<file path="src/rtl/uart_tx_arbiter.sv">
// uart_tx_arbiter: round-robin arbiter sharing one uart_tx between N_REQ byte producers
module uart_tx_arbiter #(
  parameter int N_REQ    = 4,
  parameter int TIMEOUT  = 4096,
  parameter int IDLE_GAP = 2
) (
  input  logic                     clk,
  input  logic                     rst,
  input  logic [N_REQ-1:0]         req,
  input  logic [8*N_REQ-1:0]       req_data,
  output logic [N_REQ-1:0]         gnt,
  output logic [$clog2(N_REQ)-1:0] owner,
  output logic                     busy,
  output logic                     timeout,
  output logic                     tx_send,
  output logic [7:0]               tx_data,
  input  logic                     tx_done
);
  localparam int OW = $clog2(N_REQ);
  localparam int CW = $clog2(TIMEOUT + IDLE_GAP + 1);
  typedef enum logic [1:0] {ARB, SEND, WAIT, GAP} state_t;
  state_t state, state_n;
  logic [CW-1:0] cnt, cnt_n;
  logic [OW-1:0] last, last_n, owner_n, sel;
  logic [N_REQ-1:0] gnt_n;
  logic [7:0] data_n;
  logic send_n, tmo_n, hit;
  // pick the first requester after the last granted one, wrapping around
  always_comb begin
    sel = last;
    hit = 1'b0;
    for (int k = 1; k <= N_REQ; k++)
      if (!hit && req[(int'(last) + k) % N_REQ]) begin
        sel = OW'((int'(last) + k) % N_REQ);
        hit = 1'b1;
      end
  end
  // next-state and next registered outputs; one counter serves both watchdog and idle gap
  always_comb begin
    state_n = state;
    cnt_n   = cnt;
    gnt_n   = '0;
    send_n  = 1'b0;
    tmo_n   = 1'b0;
    data_n  = tx_data;
    owner_n = owner;
    last_n  = last;
    case (state)
      ARB: if (hit) begin
        data_n  = req_data[8*sel +: 8];
        owner_n = sel;
        last_n  = sel;
        gnt_n   = N_REQ'(1) << sel;
        send_n  = 1'b1;
        state_n = SEND;
      end
      SEND: begin
        cnt_n   = '0;
        state_n = WAIT;
      end
      WAIT: begin
        cnt_n = cnt + CW'(1);
        if (tx_done) begin
          cnt_n   = '0;
          state_n = IDLE_GAP == 0 ? ARB : GAP;
        end else if (cnt == CW'(TIMEOUT - 1)) begin
          tmo_n   = 1'b1;
          state_n = ARB;
        end
      end
      default: begin
        cnt_n   = cnt + CW'(1);
        state_n = cnt + CW'(1) >= CW'(IDLE_GAP) ? ARB : GAP;
      end
    endcase
  end
  // state and output registers; reset makes requester 0 the first in line
  always_ff @(posedge clk or posedge rst)
    if (rst) begin
      state   <= ARB;
      cnt     <= '0;
      gnt     <= '0;
      tx_send <= 1'b0;
      timeout <= 1'b0;
      tx_data <= '0;
      owner   <= '0;
      last    <= OW'(N_REQ - 1);
      busy    <= 1'b0;
    end else begin
      state   <= state_n;
      cnt     <= cnt_n;
      gnt     <= gnt_n;
      tx_send <= send_n;
      timeout <= tmo_n;
      tx_data <= data_n;
      owner   <= owner_n;
      last    <= last_n;
      busy    <= state_n != ARB;
    end
endmodule

</file>
<file path="config.mk">
export PLATFORM = ihp-sg13g2
export DESIGN_NAME = uart_tx_arbiter
export DESIGN_NICKNAME = d
export VERILOG_FILES = /design/src/rtl/uart_tx_arbiter.sv
export SDC_FILE = /design/constraint.sdc
export NUM_CORES = 1
export LEC_CHECK = 0
export BUFFER_PORTS_ARGS = -buffer_cell sg13g2_buf_2
export CORE_UTILIZATION = 45
export DETAILED_ROUTE_END_ITERATION = 7
export PLACE_DENSITY = 0.73
export SLEW_MARGIN = 30
export SYNTH_ARGS = -nofsm -noshare
export SYNTH_HDL_FRONTEND = slang
export SYNTH_SLANG_ARGS = --single-unit
</file>
<file path="constraint.sdc">
create_clock -name clk -period 1.1 [get_ports clk]
set_input_delay 0 -clock clk [delete_from_list [all_inputs] [get_ports clk]]
set_output_delay 0 -clock clk [all_outputs]
set_load 0.05 [all_outputs]
</file>
After elaboration in Yosys (flattened, before gate mapping) --
Cells that the tools add are included. W data, S select, Z words.
Cells by class: eq/ne operators 3, shifts and indexed selects 2, reduce and logical (&&, ||, !) cells 13, magnitude comparators 5, add/sub/neg operators 5, bitwise gates (word level) 4, mux-type cells 34
Operators with widths (count):
- $pmux W13 S3 | 1
- $shiftx A32 B6 Y8 | 1
- $mux W1 | 17
- $lt A3 B4 Y1 const B | 4
- $mux W2 | 8
- $add A13 B1 Y13 const B | 1
- $eq A13 B12 Y1 const B | 1
- $ge A13 B2 Y1 const B | 1
- $mux W13 | 1
- $bmux W1 S2 | 4
- $mux W4 | 2
- $reduce_or A2 Y1 | 4
- $pmux W2 S3 | 1
- $add A2 B1 Y2 const B | 2
- $add A2 B2 Y2 const B | 2
- $and A1 B1 Y1 const A | 4
- $shl A1 B2 Y4 const A | 1
- $logic_and A1 B1 Y1 | 3
- $logic_not A1 Y1 | 3
- $eq A2 B1 Y1 const B | 1
- $eq A2 B2 Y1 const B | 1
- $logic_not A2 Y1 | 1
- $reduce_and A2 Y1 | 1
- $reduce_bool A2 Y1 | 1
Word-level totals: input bits 39, flip-flop bits (word level) 34, output and inout bits 17, word-level logic and storage cells 75

Logic depth before layout (Yosys ltp) --
Gate-level depths: netlist of the first run.
depth in word-level cells 19, mapped depth 8, gate-level depth less buffers 6

Worst setup path before layout of the first run --
OpenSTA, ideal clock, no wires.
path kind register -> register, start register cnt[0], end register cnt[11], arrival 0.989 ns, path slack -0.018 ns, stages on the path, launching flop included 7, clock period less this slack 1.118 ns, path buffers 1, cell sequence dfrbpq_1 and4_1 buf_2 and4_1 nand4_1 xor2_1 o21ai_1
Between the ends: cells in the longest elaborated chain, start to end 3
RTL lines:
- start, declared | RTL line 23 | logic [CW-1:0] cnt, cnt_n;
- start signal, assigned | RTL line 91 | cnt <= cnt_n;
- $add A13 B1 Y13 (*) | RTL line 62, 72
- $mux W13 | RTL line 63 | if (tx_done) begin
- $pmux W13 S3 (*) | RTL line 48 | case (state)
Mark *: on every way between the ends. The rest lies on a longest branch, timed or not. A chain may end at the register's enable or synchronous reset.

Worst setup path after layout of the first run --
start register cnt[11], end register state[0]
Between the ends: cells in the longest elaborated chain, start to end 4, elaborated cells on any way between the ends 7, those cells by class 1 x add/sub; 1 x order compare; 1 x eq/ne; 4 x mux
RTL lines:
- $add A13 B1 Y13 or $eq A13 B12 Y1 (tied branches) | RTL line 73, 66
- $ge A13 B2 Y1 or $mux W2 (tied branches) | RTL line 73, 66
- $mux W2, on equally long branches | RTL line 73, 63
- $pmux W2 S3 (*) | RTL line 48
- net state_n[0] | RTL line 22 | state_t state, state_n;
- end signal, assigned | RTL line 90 | state <= state_n;
- end, declared | RTL line 22
The timed path passes the listed nets; every way through them passes the cells marked *.

==> results by group, run 1 <==
Min path
  – Worst hold path type: primary input to flip-flop
  – Hold wc startpoint: req_data[17]

Layout
  – Post-Layout Cell Count: 385
  – Share of post-route cells with drive strength above 1: 25.5%
  – Reg area: 0.00167 sq mm
  – Multi-input gate area: 0.00213 sq mm
  – # fillers: 487
  – Area grow syn2layout: 25.0%
  – Commonest non-fill, non-tap cell in the layout: buf_2
  – Ant. Diodes: 0
  – Nets@finish: 419
  – Most frequent cells in the layout: buf_2 (62), nand2_1 (39), o21ai_1 (39)

Detailed routing
  – Post-DRT Antenna Nets: 0
  – Initial DRC count: 185
  – Wirelength, routed: 8710 um
  – Routed via count: 2319
  – Drt drc: 0
  – Routed vias/inst: 6.02
  – DRT Pass-1 Iters: 4
  – Wirelength per Cell: 22.6 um

Place
  – Placed Instances: 365
  – Detail Placement HPWL: 6950 um
  – Quantity of I/O buffers inserted on ports: 55
  – RePlAce Congestion: 0.503

Global route
  – Total gr overflow: 0
  – First-pass GRT wire length: 14000 um
  – Initial antenna violation count: 0
  – GRT Total Usage: 7.27%
  – Vias in the first global route: 2329
  – Largest net degree at the start of global routing: 9

Setup path
  – CP peak stage delay: 0.20 ns
  – Critical Path Source Type: flip-flop
  – Crit path required time: 1.21 ns
  – Slowest CP cell: or4_1
  – Crit path cell chain: or4_1 -> nor4_1 -> a22oi_1 -> o21ai_1 -> a21o_1
  – Critical path class: flip-flop to flip-flop
  – CP bufs+invs: 0
  – Critical path's top delay family: compound AO/OA/AOI/OAI gates
  – Setup crit start: cnt[11]$_DFFE_PP0N_
  – Worst r2r src: cnt[11]$_DFFE_PP0N_
  – Worst EP arrival: 1.18 ns
  – Crit path max fanout: 3
  – CP Capture Type: flip-flop

CTS
  – Total CTS buffers: 9
  – CTS root buffer: buf_4
  – CTS tree: done
  – Clock network latency to the later pin of the worst-skew pair: 0.23 ns
  – CTS Buffer Depth: 2
  – CTS sink count: 34
  – Clock transition at the registers of the reported paths: 0.04 ns
  – H-Tree Depth: 3

Power and ir drop
  – P_leak: 244 nW
  – PD cells: 1040 mW/mm^2
  – Worst vdd ir: 0.0142 V

STA
  – Max-fanout violation count: 0
  – Worst slew pin tran: 0.230 ns
  – Slew headroom: 90.8%
  – Clk_skew: 0.00653 ns
  – F_max: 0.940 GHz
  – Final Max Tran Viols: 0
  – Final hold violation count: 0
  – Final Cycle Share: 96.7%
  – Final setup viols: 0
  – Unrepaired setup endpoints after global routing: yes
  – Fin crit period: 1.06 ns
  – Final hold slack: 0.0108 ns

Job
  – Maxcap violations: 0

Floorplanning
  – Core area: 0.00853 sq mm
  – Die span in x: 130 um
  – IO Count: 56
  – # Taps: 0
  – DIE HEIGHT: 130 um
  – Die ar.: 0.0168 sq mm
  – Site Rows: 24
  – Starting Density: 47.3%

Synth
  – Post-synthesis register bit count: 34
  – Warnings from Yosys: 1
  – Synthesized area: 0.00404 sq mm
  – Post-synthesis sequential area ratio: 41.2%
  – Synth cell types: 31
  – Mapped Cells: 282
  – Mapped Nets: 321
  – Synthesized area per cell: 14.3 sq um

Status
  – Status: complete, no violations
==> worst paths after layout <==
path | cells past startpoint | endpoint | slack [ns]
setup / recovery | 5 | state[0]$_DFF_PP0_ | 0.04
setup reg to reg | 5 | state[0]$_DFF_PP0_ | 0.04
min in group asynchronous | 2 | tx_data[5]$_DFFE_PP0P_ | 0.16
max in group asynchronous | 4 | cnt[2]$_DFFE_PP0N_ | 0.65
hold reg to reg | 2 | owner[1]$_DFFE_PP0P_ | 0.29
hold / removal | 3 | tx_data[1]$_DFFE_PP0P_ | 0.01
==> worst reg2reg max path, stage by stage, from the launching register on <==
cell	delay [ns]
dfrbpq_1	0.19
or4_1	0.21
nor4_1	0.14
a22oi_1	0.16
o21ai_1	0.13
a21o_1	0.12
==> metrics by stage <==
step / total power, mW / area [sq um] / setup WS, ns / utilization, % / TNS [ns]
after floorplan: 3.88 / 4050 / 0.00432 / - / 0
after global placement: 4.48 / 4750 / 0.0623 / 55.7 / 0
after detailed placement: 4.53 / 4750 / 0.0135 / 55.7 / 0
after CTS: 5.16 / 4940 / 0.0102 / 57.9 / 0
after global routing: 5.55 / 5050 / -0.0271 / 59.1 / -0.0667
final: 5.23 / 5050 / 0.0360 / 59.1 / 0
==> timing repair <==
item,4_1_cts,5_1_grt
hold endpoints to repair,1,1
setup buffers,0,2
hold buffers,1,1
gates resized for setup,0,20
endpoints found under the setup margin,0,17
==> per-layer routing <==
layer,track usage [%],routed length (um)
Metal5,0,0
Metal4,0,320
Metal3,11.4,3890
Metal2,18.6,4500
==> where the power goes <==
part / switching, mW / total (mW) / internal (mW)
combinational: 1.40 / 2.29 / 0.893
sequential: 0.136 / 2.32 / 2.19
clock: 0.291 / 0.617 / 0.325
total: 1.83 / 5.23 / 3.40
==> synth_stat cells, drive strengths merged <==
| library cell | count | share of area [%] |
|---|---|---|
| nand2 | 39 | 7.0 |
| o21ai | 39 | 8.8 |
| dfrbpq | 34 | 41 |
| buf | 20 | 5.5 |
| nand4 | 20 | 5.4 |
| a21oi | 16 | 3.7 |
| and2 | 14 | 3.1 |
| nand3 | 13 | 2.9 |
| inv | 11 | 1.5 |
| nor2b | 11 | 2.7 |
| or3 | 11 | 3.5 |
| nor2 | 10 | 1.8 |
| nand3b | 8 | 2.5 |
| nor3 | 6 | 1.3 |
| nor4 | 5 | 1.3 |
| a22oi | 4 | 1.1 |
| or2 | 4 | 0.90 |
| a21o | 3 | 0.94 |
| xor2 | 3 | 1.1 |
| a221oi | 2 | 0.72 |
| and3 | 2 | 0.63 |
| and4 | 2 | 0.72 |
| nand2b | 2 | 0.45 |
| or4 | 2 | 0.72 |
| mux2 | 1 | 0.45 |
==> state kept, by name, indices dropped and copies added, names as in the netlist <==
signal,flops
timeout,1
last,2
state,2
busy,1
gnt,4
owner,2
tx_send,1
tx_data,8
cnt,13
==> final cells by class <==
| cell class | instances | share of cell area (%) |
|---|---|---|
| Clock inverter | 6 | 0.647 |
| Inverter | 11 | 1.22 |
| Timing Repair Buffer | 107 | 20.1 |
| Sequential cell | 34 | 33.2 |
| Multi-Input combinational cell | 217 | 42.1 |
| Clock buffer | 10 | 2.73 |
==> kinds of logic (layout without fill, tap and decap cells) <==
family                 after synthesis  in the layout  share of synthesized area, %
flip-flops                          34             34                          41.2
multiplexers                         1              1                         0.449
AND/OR/NAND/NOR                    149            149                          35.0
AO/OA/AOI/OAI                       64             64                          15.2
XOR/XNOR                             3              3                          1.08
buffers and inverters               31            134                          7.01
(Power assumes the default switching activity.)
==> run 2: changes to the inputs <==
- ABC_AREA: not set -> 1
- PLACE_DENSITY: 0.73 -> 0.75
==> results by group, run 2 <==
Setup path
  – CP peak stage delay: 0.21 ns (about the same)
  – Critical Path Source Type: flip-flop
  – Cells on worst reg2reg path: 13 (+8)
  – Slowest CP cell: dfrbpq_2
  – Worst EP arrival: 1.59 ns (+0.41 ns)
  – Critical path's top delay family: simple AND/OR/NAND/NOR gates
  – Crit path depth: 13 (+8)
  – Critical path class: flip-flop to flip-flop
  – CP bufs+invs: 3 (+3)
  – CP Capture Type: flip-flop
  – Most used cell, CP: nand2_2
  – Crit path max fanout: 7 (+4)
  – Crit path required time: 1.21 ns (about the same)
  – Crit path cell chain: buf_8 -> xor2_1 -> inv_2 -> nand2_2 -> nand2_2 -> a21oi_2 -> xnor2_1 -> nor2_2 -> buf_8 -> nand2_2 -> nand3_1 -> nor2b_1 -> nor2_1

Synth
  – Post-synthesis sequential area ratio: 46.7% (+5.5 points)
  – Post-synthesis register bit count: 34 (unchanged)
  – Top-area cell type share of the netlist area: 46.7% (+5.5 points)
  – Warnings from Yosys: 1 (unchanged)
  – Most frequent cell after synthesis: nand2_1
  – Mapped Nets: 294 (-8.4%)
  – Synth cell types: 26 (-16%)
  – Mapped Cells: 255 (-9.6%)
  – Main flop type after synthesis: dfrbpq_1
  – Synthesized area: 0.00357 sq mm (-12%)
  – Synthesized area per cell: 14.0 sq um (-2.3%)
  – Largest cells by area after synthesis: dfrbpq_1 (47%), nand2_1 (12%), nor2_1 (6.5%), nand3_1 (4.8%), o21ai_1 (3.8%)
  – Dominant cell type by area after synthesis: dfrbpq_1
  – Top cells by count, synth: nand2_1 (61), dfrbpq_1 (34), nor2_1 (32)

Floorplanning
  – Starting Density: 46.5% (-0.87 points)
  – Die ar.: 0.0154 sq mm (-8.6%)
  – Core area: 0.00768 sq mm (-10%)
  – # Taps: 0 (unchanged)
  – Site Rows: 23 (-4.2%)
  – DIE HEIGHT: 124 um (-4.4%)
  – Die span in x: 124 um (-4.4%)
  – IO Count: 56 (unchanged)

Global route
  – First-pass GRT wire length: 12900 um (-7.9%)
  – Largest net degree at the start of global routing: 9 (unchanged)
  – Vias in the first global route: 2245 (-3.6%)
  – GRT Total Usage: 7.36% (+0.090 points)
  – Initial antenna violation count: 0 (unchanged)
  – Total gr overflow: 0 (unchanged)

Layout
  – Most flops, register: cnt
  – Post-Layout Cell Count: 406 (+5.5%)
  – Area grow syn2layout: 41.9%
  – Ant. Diodes: 0 (unchanged)
  – Reg area: 0.00167 sq mm (-0.11%)
  – # fillers: 392 (-20%)
  – Share of post-route cells with drive strength above 1: 32.5% (+7.1 points)
  – Nets@finish: 440 (+5.0%)
  – Commonest non-fill, non-tap cell in the layout: buf_1
  – Biggest regs: cnt (13), tx_data (8), gnt (4)
  – Final Cell Area: 0.00506 sq mm (+0.29%)
  – Number of flip-flops in the largest register: 13 (unchanged)
  – Final Util: 65.9% (+6.8 points)
  – Most frequent cells in the layout: buf_1 (66), buf_2 (64), nand2_1 (51)
  – Multi-input gate area: 0.00177 sq mm (-17%)

Status
  – Violated checks: negative setup slack
  – Status: finished, violations left

STA
  – Max-fanout violation count: 0 (unchanged)
  – Setup ws final: -0.380 ns (-0.416 ns)
  – Clk_skew: 0.00617 ns (-0.000360 ns)
  – Fin crit period: 1.48 ns (+0.416 ns)
  – Final hold slack: 0.0546 ns (+0.0438 ns)
  – Final setup viols: 25 (+25)
  – Post-Route Setup TNS: -6.75 ns (-6.75 ns)
  – Final Max Tran Viols: 0 (unchanged)
  – Slew headroom: 92.1% (+1.3 points)
  – Worst slew pin tran: 0.198 ns (-0.0322 ns)
  – Unrepaired setup endpoints after global routing: yes
  – Final Cycle Share: 135% (+38 points)
  – F_max: 0.676 GHz (-28%)
  – Final hold violation count: 0 (unchanged)

Power and ir drop
  – P_leak: 197 nW (-19%)
  – PD cells: 1430 mW/mm^2 (+38%)
  – Worst vdd ir: 0.0242 V (+71%)
  – Power Total: 7.22 mW (+38%)

Detailed routing
  – Initial DRC count: 100 (-46%)
  – Drt drc: 0 (unchanged)
  – Routed via count: 2098 (-9.5%)
  – Post-DRT Antenna Nets: 0 (unchanged)
  – DRT Pass-1 Iters: 4 (unchanged)
  – Wirelength, routed: 7970 um (-8.6%)
  – Routed vias/inst: 5.17 (-14%)
  – Wirelength per Cell: 19.6 um (-13%)

Place
  – RePlAce Congestion: 0.579 (+15%)
  – Placed Instances: 377 (+3.3%)
  – Detail Placement HPWL: 6060 um (-13%)
  – Placement Cell Area: 0.00457 sq mm (-3.9%)
  – DP Worst Slack: -0.329 ns (-0.342 ns)
  – Quantity of I/O buffers inserted on ports: 55 (unchanged)

CTS
  – CTS Buffer Depth: 2 (unchanged)
  – CTS root buffer: buf_4
  – H-Tree Depth: 3 (unchanged)
  – Total CTS buffers: 9 (unchanged)
  – CTS sink count: 34 (unchanged)
  – Clock network latency to the later pin of the worst-skew pair: 0.22 ns (about the same)
  – CTS tree: done
  – Clock transition at the registers of the reported paths: 0.05 ns (about the same)

Min path
  – Hold Crit Depth: 5 (+2)
  – Worst hold path type: primary input to flip-flop

Job
  – Maxcap violations: 0 (unchanged)
-- run 2: logic make-up (layout without fill, tap and decap cells) --
logic type,Yosys count,in the layout,share of synthesized area (%)
AND/OR/NAND/NOR,147,147,33.8
buffers and inverters,32,183,6.87
XOR/XNOR,10,10,4.07
AO/OA/AOI/OAI,32,32,8.54
flip-flops,34,34,46.7
-- run 2: power by group --
group / switching (mW) / total, mW / internal [mW]
Clock: 0.311 / 0.638 / 0.326
Sequential: 0.124 / 2.40 / 2.28
Combinational: 2.40 / 4.17 / 1.78
Total: 2.83 / 7.22 / 4.38
-- run 2: timing repair --
action	CTS	global route
endpoints found under the setup margin	26	27
setup buffers	8	7
endpoints found under the hold margin	1	0
hold buffers	1	0
pin swaps	25	19
gates resized for setup	29	11
-- run 2: path summary, 6_finish.rpt --
path                                           start                endpoint  slack [ns]
worst max-delay path             last[0]$_DFFE_PP1P_  tx_data[2]$_DFFE_PP0P_       -0.38
worst min-delay path                    req_data[15]  tx_data[7]$_DFFE_PP0P_        0.05
worst max register to register   last[0]$_DFFE_PP1P_  tx_data[2]$_DFFE_PP0P_       -0.38
worst min register to register  owner[0]$_DFFE_PP0P_    owner[0]$_DFFE_PP0P_        0.30
max in group asynchronous                        rst  tx_data[7]$_DFFE_PP0P_        0.71
min in group asynchronous                        rst      cnt[2]$_DFFE_PP0N_        0.13
-- run 2: layout make-up --
class / instances / area share [%]
Sequential cell: 34 / 33.0
Clock buffer: 10 / 2.72
Multi-Input combinational cell: 189 / 35.0
Inverter: 28 / 3.44
Clock inverter: 6 / 0.645
Timing Repair Buffer: 139 / 25.1
-- run 2: layer usage --
layer,wire length [um],track usage [%],vias up
Metal3,3540,12.1,43
Metal5,0,0,-
Metal2,4280,18.1,920
Metal1,-,-,1135
Metal4,140,0,0
-- run 2: worst register-to-register path, stage delays in order, from the launching register on --
cell and delay, ns:
dfrbpq_2 0.21, buf_8 0.09, xor2_1 0.15, inv_2 0.06
nand2_2 0.04, nand2_2 0.08, a21oi_2 0.11, xnor2_1 0.20
nor2_2 0.10, buf_8 0.10, nand2_2 0.03, nand3_1 0.08
nor2b_1 0.08, nor2_1 0.04
==> run 3: changes to the inputs <==
--- a/config.mk
+++ b/config.mk
@@ -11,3 +11,3 @@
 export DETAILED_ROUTE_END_ITERATION = 7
-export PLACE_DENSITY = 0.75
+export PLACE_DENSITY = 0.72
 export SLEW_MARGIN = 30
==> constraint.sdc (replaced) <==
create_clock -name clk -period 1.66 [get_ports clk]
set_input_delay 0.083 -clock clk [delete_from_list [all_inputs] [get_ports clk]]
set_output_delay 0.083 -clock clk [all_outputs]
set_load 0.05 [all_outputs]
==> results by group, run 3 (synthesized netlist as in run 2, its figures left out) <==
CTS
  – CTS Hold Bufs: 0 (-1)
  – Total CTS buffers: 9 (unchanged)
  – CTS sink count: 34 (unchanged)
  – Clock network latency to the later pin of the worst-skew pair: 0.22 ns (about the same)
  – CTS root buffer: buf_4
  – H-Tree Depth: 3 (unchanged)
  – Clock transition at the registers of the reported paths: 0.04 ns (about the same)
  – CTS Buffer Depth: 2 (unchanged)
  – CTS tree: done

STA
  – Final hold violation count: 0 (unchanged)
  – F_max: 0.657 GHz (-2.7%)
  – Final Max Tran Viols: 0 (unchanged)
  – Setup ws final: 0.139 ns (+0.519 ns)
  – Clk_skew: 0.00616 ns (-0.00000525 ns)
  – Final setup viols: 0 (-100%)
  – Fin crit period: 1.52 ns (+0.0414 ns)
  – Worst slew pin tran: 0.230 ns (+0.0319 ns)
  – Slew headroom: 90.8% (-1.3 points)
  – Post-Route Setup TNS: 0 ns (+6.75 ns)
  – Max-fanout violation count: 0 (unchanged)
  – Final Cycle Share: 91.6% (-43 points)

Layout
  – # fillers: 436 (+11%)
  – Most frequent cells in the layout: nand2_1 (61), buf_2 (56), dfrbpq_1 (34)
  – Area grow syn2layout: 21.3%
  – Biggest regs: cnt (13), tx_data (8), gnt (4)
  – Nets@finish: 374 (-15%)
  – Most flops, register: cnt
  – Ant. Diodes: 0 (unchanged)
  – Share of post-route cells with drive strength above 1: 25.4% (-7.1 points)
  – Number of flip-flops in the largest register: 13 (unchanged)
  – Commonest non-fill, non-tap cell in the layout: nand2_1

Power and ir drop
  – Power Total: 4.16 mW (-42%)
  – PD cells: 961 mW/mm^2 (-33%)
  – Worst vdd ir: 0.0190 V (-21%)
  – P_leak: 231 nW (+17%)

Global route
  – Total gr overflow: 0 (unchanged)
  – Metal4 Track Usage GR: 0.0612% (+0.061 points)
  – GRT Total Usage: 6.21% (-1.2 points)
  – Initial antenna violation count: 0 (unchanged)
  – Metal2 Resource Use GR: 14.5% (-3.6 points)
  – Global routing's busiest layer: Metal2
  – First-pass GRT wire length: 10900 um (-16%)
  – Vias in the first global route: 1886 (-16%)
  – Metal3 usage: 10.7% (-1.3 points)
  – Largest net degree at the start of global routing: 9 (unchanged)

Setup path
  – CP peak stage delay: 0.21 ns (about the same)
  – CP bufs+invs: 1 (-2)
  – Most used cell, CP: nand2_1
  – Crit path max fanout: 8 (+1)
  – Worst EP arrival: 1.62 ns (+0.03 ns)
  – Crit path required time: 1.76 ns (+0.55 ns)
  – Critical Path Source Type: flip-flop
  – Slowest CP cell: dfrbpq_1
  – CP Capture Type: flip-flop
  – Critical path class: flip-flop to flip-flop
  – FF-to-FF setup slack: 0.14 ns (+0.52 ns)
  – Critical path's top delay family: simple AND/OR/NAND/NOR gates
  – Crit path cell chain: buf_4 -> nand2_1 -> o21ai_1 -> nand2_1 -> and2_1 -> a21oi_2 -> xnor2_1 -> nor2_2 -> nand2_1 -> nand3_1 -> nor2b_1 -> nor2_1

Status
  – Status: complete, no violations

Job
  – Maxcap violations: 0 (unchanged)

Place
  – Detail Placement HPWL: 5410 um (-11%)
  – RePlAce Congestion: 0.591 (+2.1%)
  – DP Worst Slack: 0.0659 ns (+0.395 ns)
  – Quantity of I/O buffers inserted on ports: 55 (unchanged)

Min path
  – Worst hold path type: primary input to flip-flop

Detailed routing
  – Wirelength, routed: 6830 um (-14%)
  – Drt drc: 0 (unchanged)
  – Initial DRC count: 99 (-1.0%)
  – DRT Pass-1 Iters: 4 (unchanged)
  – Post-DRT Antenna Nets: 0 (unchanged)
  – Routed vias/inst: 5.29 (+2.4%)
  – Routed via count: 1794 (-14%)
  – Wirelength per Cell: 20.2 um (+2.7%)

Floorplanning
  – Core area: 0.00768 sq mm (unchanged)
  – Die ar.: 0.0154 sq mm (unchanged)
  – Site Rows: 23 (unchanged)
  – # Taps: 0 (unchanged)
  – Die span in x: 124 um (unchanged)
  – DIE HEIGHT: 124 um (unchanged)
  – Starting Density: 46.5% (unchanged)
  – IO Count: 56 (unchanged)
[run 3: changes by cell type in the layout (fill, tap and decap cells not counted), moves of 3 or more]
cell / before / now
inv_2: 6 / 3
inv_1: 26 / 30
nor3_2: 7 / 2
nor2_1: 24 / 31
dfrbpq_1: 30 / 34
nand2_1: 51 / 61
nor3_1: 1 / 6
nor2_2: 12 / 5
buf_2: 64 / 56
buf_1: 66 / 14
dfrbpq_2: 4 / 0
nand2_2: 14 / 4
buf_8: 8 / 2
[run 3: power by group]
group	total, mW	internal, mW	switching (mW)
logic	2.16	0.817	1.34
registers	1.60	1.50	0.0947
clock network	0.405	0.209	0.196
total	4.16	2.53	1.63
[run 3: worst reg2reg max path, delay by kind of cell (launching register included)]
kind	cells	stage delay, ns
XOR/XNOR	1	0.19
flip-flops	1	0.21
buffers and inverters	1	0.13
AO/OA/AOI/OAI	2	0.18
AND/OR/NAND/NOR	8	0.69
[run 3: path summary, 6_finish.rpt]
kind	start	to	cells after the start
max in group asynchronous	rst	tx_data[0]$_DFFE_PP0P_	4
worst min register to register	owner[0]$_DFFE_PP0P_	owner[0]$_DFFE_PP0P_	2
worst max register to register	last[0]$_DFFE_PP1P_	tx_data[3]$_DFFE_PP0P_	12
worst min-delay path	tx_done	timeout$_DFF_PP0_	4
worst max-delay path	last[0]$_DFFE_PP1P_	tx_data[3]$_DFFE_PP0P_	12
min in group asynchronous	rst	state[1]$_DFF_PP0_	2
[run 3: layer usage]
layer	vias to the layer above	wire length (um)
Metal1	1005	-
Metal2	757	3510
Metal3	32	3150
Metal4	0	178
Metal5	-	0
[run 3: final cells by class]
| cell class | instances | area [sq um] | area share [%] |
|---|---|---|---|
| Clock inverter | 6 | 32.7 | 0.755 |
| Multi-Input combinational cell | 189 | 1660 | 38.4 |
| Clock buffer | 9 | 131 | 3.02 |
| Timing Repair Buffer | 73 | 671 | 15.5 |
| Inverter | 28 | 163 | 3.77 |
| Sequential cell | 34 | 1670 | 38.5 |
[run 3: per-stage QoR]
stage	hold slack, ns	instances	utilization [%]	area [sq um]
global route	0.0825	339	56.4	4330
finish	0.0795	339	56.4	4330
CTS	0.0680	335	55.4	4250
floorplan	0.220	255	-	3570
global placement	0.282	320	53.3	4090
detailed placement	0.286	320	53.3	4090
[run 3: timing repair]
action | in CTS | in global routing
endpoints found under the setup margin | 0 | 9
setup buffers | 0 | 4
gates resized for setup | 0 | 3
hold endpoints to repair | 0 | 0
